**src/rtl/fifo_pkg.sv**
```systemverilog
`default_nettype none
// ============================================================================
//  Module      : fifo_pkg
//  Description : Shared helpers and constants for the async FIFO pointer
//                blocks on both the write and the read side.
//  Revision    : 1.0 - initial release
// ============================================================================
package fifo_pkg;

    // Flop stages in each pointer synchroniser, shared by both sides.
    localparam int c_SYNC_STAGES = 2;

    // Binary to Gray. Narrower values are zero-extended by the caller, which
    // leaves the low bits of the result identical to a narrow conversion.
    function automatic logic [31:0] bin2gray(input logic [31:0] b);
        return b ^ (b >> 1);
    endfunction

    // Gray to binary, XOR prefix from the MSB down. Zero-extended inputs
    // contribute nothing above their width, so any width up to 32 works.
    function automatic logic [31:0] gray2bin(input logic [31:0] g);
        logic [31:0] b;
        b     = '0;
        b[31] = g[31];
        for (int i = 30; i >= 0; i--) begin
            b[i] = b[i+1] ^ g[i];
        end
        return b;
    endfunction

endpackage : fifo_pkg
`default_nettype wire

```
**src/rtl/wptr_full_level_gray2bin_conv.sv**
```systemverilog
`default_nettype none
// ============================================================================
//  Module      : gray2bin_conv
//  Description : Purely combinational Gray-to-binary converter of width W.
//                Shared by the write-side and read-side level generators.
//  Revision    : 1.0 - initial release
// ============================================================================
module gray2bin_conv
    import fifo_pkg::*;
#(
    parameter int W = 5
) (
    input  logic [W-1:0] gray_i,
    output logic [W-1:0] bin_o
);

    // Each binary bit is the XOR of all Gray bits at and above it.
    always_comb begin
        bin_o      = '0;
        bin_o[W-1] = gray_i[W-1];
        for (int i = W - 2; i >= 0; i--) begin
            bin_o[i] = bin_o[i+1] ^ gray_i[i];
        end
    end

endmodule : gray2bin_conv
`default_nettype wire

```
**src/rtl/wptr_full_level.sv**
```systemverilog
`default_nettype none
// ============================================================================
//  Module      : wptr_full_level
//  Description : Write-side pointer and flag generator for the async FIFO.
//                Keeps binary/Gray write pointers, RAM write address and a
//                registered full flag, plus fill level, programmable
//                almost-full and a sticky overflow flag. wclk domain only.
//  Revision    : 1.0 - initial release
// ============================================================================
module wptr_full_level
    import fifo_pkg::*;
#(
    parameter int ADD_SIZE = 4
) (
    input  logic                wclk,
    input  logic                wrst_n,
    input  logic                winc,
    input  logic [ADD_SIZE:0]   wq2_rptr,
    input  logic [ADD_SIZE:0]   wafull_lvl,
    input  logic                wclr_ovf,
    output logic [ADD_SIZE-1:0] waddr,
    output logic [ADD_SIZE:0]   wptr,
    output logic                wfull,
    output logic                wafull,
    output logic [ADD_SIZE:0]   wlevel,
    output logic                wovf
);

    // Pointer width carries one extra wrap bit over the RAM address.
    localparam int c_PW = ADD_SIZE + 1;

    logic [ADD_SIZE:0] wbin_q,   wbin_d;
    logic [ADD_SIZE:0] wptr_q,   wptr_d;
    logic [ADD_SIZE:0] wlevel_q, wlevel_d;
    logic              wfull_q,  wfull_d;
    logic              wafull_q, wafull_d;
    logic              wovf_q,   wovf_d;

    logic              w_acc;
    logic [ADD_SIZE:0] w_rbin;
    logic [ADD_SIZE:0] w_full_cmp;

    // Synchronised read pointer back to binary for the level subtraction.
    gray2bin_conv #(
        .W (c_PW)
    ) u_rptr_conv (
        .gray_i (wq2_rptr),
        .bin_o  (w_rbin)
    );

    // Full pattern: read pointer with its two MSBs inverted, i.e. exactly
    // one full lap (DEPTH words) behind the next write pointer.
    assign w_full_cmp = {~wq2_rptr[ADD_SIZE:ADD_SIZE-1], wq2_rptr[ADD_SIZE-2:0]};

    // Next-state for pointers and all flags; level is taken from the next
    // write pointer so the flags agree with the pointer loaded on this edge.
    always_comb begin
        w_acc    = winc & ~wfull_q;
        wbin_d   = wbin_q + c_PW'(w_acc);
        wptr_d   = c_PW'(bin2gray(32'(wbin_d)));
        wfull_d  = (wptr_d == w_full_cmp);
        wlevel_d = wbin_d - w_rbin;
        wafull_d = (wlevel_d >= wafull_lvl);
        // A rejected write sets the flag even if a clear arrives with it.
        wovf_d   = (winc & wfull_q) | (wovf_q & ~wclr_ovf);
    end

    // State registers with asynchronous active-low clear.
    always_ff @(posedge wclk or negedge wrst_n) begin
        if (!wrst_n) begin
            wbin_q   <= '0;
            wptr_q   <= '0;
            wlevel_q <= '0;
            wfull_q  <= 1'b0;
            wafull_q <= 1'b0;
            wovf_q   <= 1'b0;
        end else begin
            wbin_q   <= wbin_d;
            wptr_q   <= wptr_d;
            wlevel_q <= wlevel_d;
            wfull_q  <= wfull_d;
            wafull_q <= wafull_d;
            wovf_q   <= wovf_d;
        end
    end

    assign waddr  = wbin_q[ADD_SIZE-1:0];
    assign wptr   = wptr_q;
    assign wfull  = wfull_q;
    assign wafull = wafull_q;
    assign wlevel = wlevel_q;
    assign wovf   = wovf_q;

endmodule : wptr_full_level
`default_nettype wire

```
**config.mk**
```make
export PLATFORM = asap7
export DESIGN_NAME = wptr_full_level
export DESIGN_NICKNAME = d
export VERILOG_FILES = /design/src/rtl/fifo_pkg.sv /design/src/rtl/wptr_full_level_gray2bin_conv.sv /design/src/rtl/wptr_full_level.sv
export SDC_FILE = /design/constraint.sdc
export NUM_CORES = 1
export LEC_CHECK = 0
export CAP_MARGIN = 25
export CORE_MARGIN = 1
export CORE_UTILIZATION = 69
export CORNER = TC
export CTS_BUF_LIST = BUFx8_ASAP7_75t_R
export DETAILED_ROUTE_END_ITERATION = 10
export DONT_BUFFER_PORTS = 1
export PLACE_DENSITY = 0.95
export SYNTH_ARGS = -nofsm -noshare
export SYNTH_HDL_FRONTEND = slang
export SYNTH_SLANG_ARGS = --single-unit
```
**constraint.sdc**
```tcl
# times in ps, capacitances in fF
create_clock -name wclk -period 850 [get_ports wclk]
set_input_delay 85 -clock wclk [delete_from_list [all_inputs] [get_ports wclk]]
set_output_delay 85 -clock wclk [all_outputs]
set_load 1 [all_outputs]
```
==> impl_metrics.ini <==
[yosys]
yosysWarnings = 1
syn-cell-area_um2 = 15.3
yosysTopAreaCell = DFFASRHQNx1
synth_top_area_share = 0.421
synth_cell_types = 29
postSynthCellCount = 102
ys_seq_area_frac = 0.421
ys_ff_latch = 17
syn_avg_cell_area_um2 = 0.150
synth_area_leaders = DFFASRHQNx1 42%, XNOR2x2 15%, INVx1 6.9%, XNOR2x1 4.6%, OR2x2 2.9%

[clock_tree]
cts.path.max_buffers = 2
post-cts-setup-buffers = 0
cts_inserted_buffers = 3
clkLatencyLatePin_ps = 44
h-tree-depth = 1
tritoncts = done
clock-sinks = 17
cts.reportedPaths.clkPinSlew_ps = 14
postCtsHoldBufs = 0
cts.repair.resized = 0
cts_root_buf = BUFx8

[sta]
finalHoldViolations = 0
worst_slew_pin_slew_ps = 79.4
final_max_slew_viol_count = 0
fmax_mhz = 2130
grt_setup_unrepaired = no
timing.final.crit_share = 0.551
skew_ps = 1.65
period_needed_ps = 469
setup_tns_ps = 0
relSlewSlack = 0.752
setup_viol = 0

[setup_path]
rr_worst_depth = 10
worstSetupStartpointType = input port
arrival_ps = 496
crit-reg2reg-launch = wbin_q[0]
critPathCaptureType = flip-flop
crit_path_cell_trace = XNOR2x2, XNOR2x2, XNOR2x2, XNOR2x2, NAND2x1, FAx1, INVx1, FAx1, AND2x2, MAJx2, AOI21x1, MAJx2
crit_fanout = 5
cp_common_cell = XNOR2x2
critPathKind = input port to flip-flop
cp.required_ps = 877
slowest_stage = FAx1
cp_slowest_stage_delay_ps = 76
r2r_end = wafull
rrSetupSlack_ps = 414

[floorplan]
die_area_um2 = 45.0
die_h_um = 6.71
rows = 17
die_w_um = 6.71
initial_core_util = 0.718
io_pins = 31
core_um2 = 21.3

[placed_design]
globalplace.congestion = 0.489
dpl.hpwl_um = 204
port_buffers = 0

[drt]
drt_iter0_markers = 2
wire_per_inst_um = 1.64
postRouteAntennaNets = 0
viasPerCell = 5.85
drc = 0
drt_pass1_iterations = 2
drt-total-wl_um = 256
vias = 913

[finish]
final_cell_mix = 24 x INVx1, 17 x DFFASRHQNx1, 17 x TIEHIx1
antennaDiodeCount = 0
syn_to_final_growth_pct = 15.0
drive_gt1_frac = 0.336
layout.nets = 139
final_common_cell = INVx1

[grt]
grt_first_pass_wirelength_um = 409
grt_pass1_vias = 864
grt_max_degree = 18
grt_overflow = 0
track_usage = 0.0749

[outcome]
status = complete, no violations

[worst_hold_path]
hold_class = input port to asynchronous set/reset pin

[run]
cap_violations = 0
-- state kept, by name (all words and copies together), names as in the netlist --
register,flops
wptr,4
wbin_q,5
wfull,1
wovf,1
wafull,1
wlevel,5
-- stage by stage --
stage | hold WS, ps | area, µm² | std cells | setup WS [ps] | utilization
after floorplan | 63.8 | 16.0 | 118 | 367 | -
after global placement | 64.1 | 17.0 | 152 | 352 | 0.798
after detailed placement | 64.1 | 17.0 | 152 | 344 | 0.798
after CTS | 15.5 | 17.6 | 156 | 381 | 0.826
after global routing | 14.5 | 17.6 | 156 | 368 | 0.826
final | 15.4 | 17.6 | 156 | 381 | 0.826
-- final cells by class --
| class | count | area [µm²] |
|---|---|---|
| sequential | 17 | 6.44 |
| tap | 34 | 0.991 |
| inverter | 27 | 1.36 |
| fill | 91 | 3.70 |
| tie | 17 | 0.744 |
| clock inverter | 1 | 0.0875 |
| multi-input combinational | 57 | 7.46 |
| clock buffer | 3 | 0.525 |
-- worst max path at each step --
stage	end	slack, ps	start	cells after the start
2_1_floorplan	wafull	367	wq2_rptr[4]	13
3_3_place_gp	wafull	352	wq2_rptr[4]	13
3_5_place_dp	wafull	344	wq2_rptr[4]	12
4_1_cts	wafull	381	wq2_rptr[4]	12
5_1_grt	wafull	368	wq2_rptr[4]	12
6_report	wafull	381	wq2_rptr[4]	12
-- cell usage after synthesis --
| library cell | instances |
|---|---|
| NAND2x2 | 1 |
| OR2x2 | 5 |
| XNOR2x2 | 14 |
| FAx1 | 2 |
| INVx1 | 24 |
| OA211x2 | 1 |
| AND2x2 | 4 |
| INVx8 | 1 |
| NOR2x1 | 2 |
| AO21x1 | 2 |
| INVx4 | 1 |
| AND4x1 | 1 |
| AOI21x1 | 1 |
| AND4x2 | 2 |
| OR4x1 | 1 |
| OA21x2 | 1 |
| DFFASRHQNx1 | 17 |
| OA222x2 | 1 |
| AOI22x1 | 1 |
| MAJx2 | 2 |
| AO211x2 | 1 |
| XOR2x2 | 2 |
| XNOR2x1 | 4 |
| TIEHIx1 | 1 |
| AO22x1 | 3 |
| NAND2x1 | 2 |
| INVx3 | 1 |
| AND3x1 | 1 |
| OR3x1 | 3 |
-- worst max-delay path: cells and delay by family --
kind,cells,cell delay [ps]
adders and majority gates,4,161
buffers and inverters,1,27
AOI/OAI and AO/OA,1,14
xor gates and xnor gates,4,152
and+or+nand+nor,2,53
-- routing by layer --
layer / track usage / up-vias / wire length, µm
M4: 0.0379 / 24 / 42
M5: 0.0378 / 0 / 18
M2: 0.140 / 477 / 67
M7: 0 / - / 0
M3: 0.154 / 86 / 127
M1: - / 326 / -
M6: 0 / 0 / 0
-- kinds of logic (layout without fill, tap and decap cells) --
family | after synthesis | after routing | share of synthesized area
AO/OA/AOI/OAI | 11 | 11 | 0.0952
XOR/XNOR | 20 | 20 | 0.213
adder cells (fa/ha/maj) | 4 | 4 | 0.0438
buffers and inverters | 27 | 31 | 0.0886
flip-flops | 17 | 17 | 0.421
other | 1 | 17 | 0.00286
AND/OR/NAND/NOR | 22 | 22 | 0.135
Power is not shown: default switching activity piles up to over one toggle a cycle in this logic, so the estimate is an artifact.
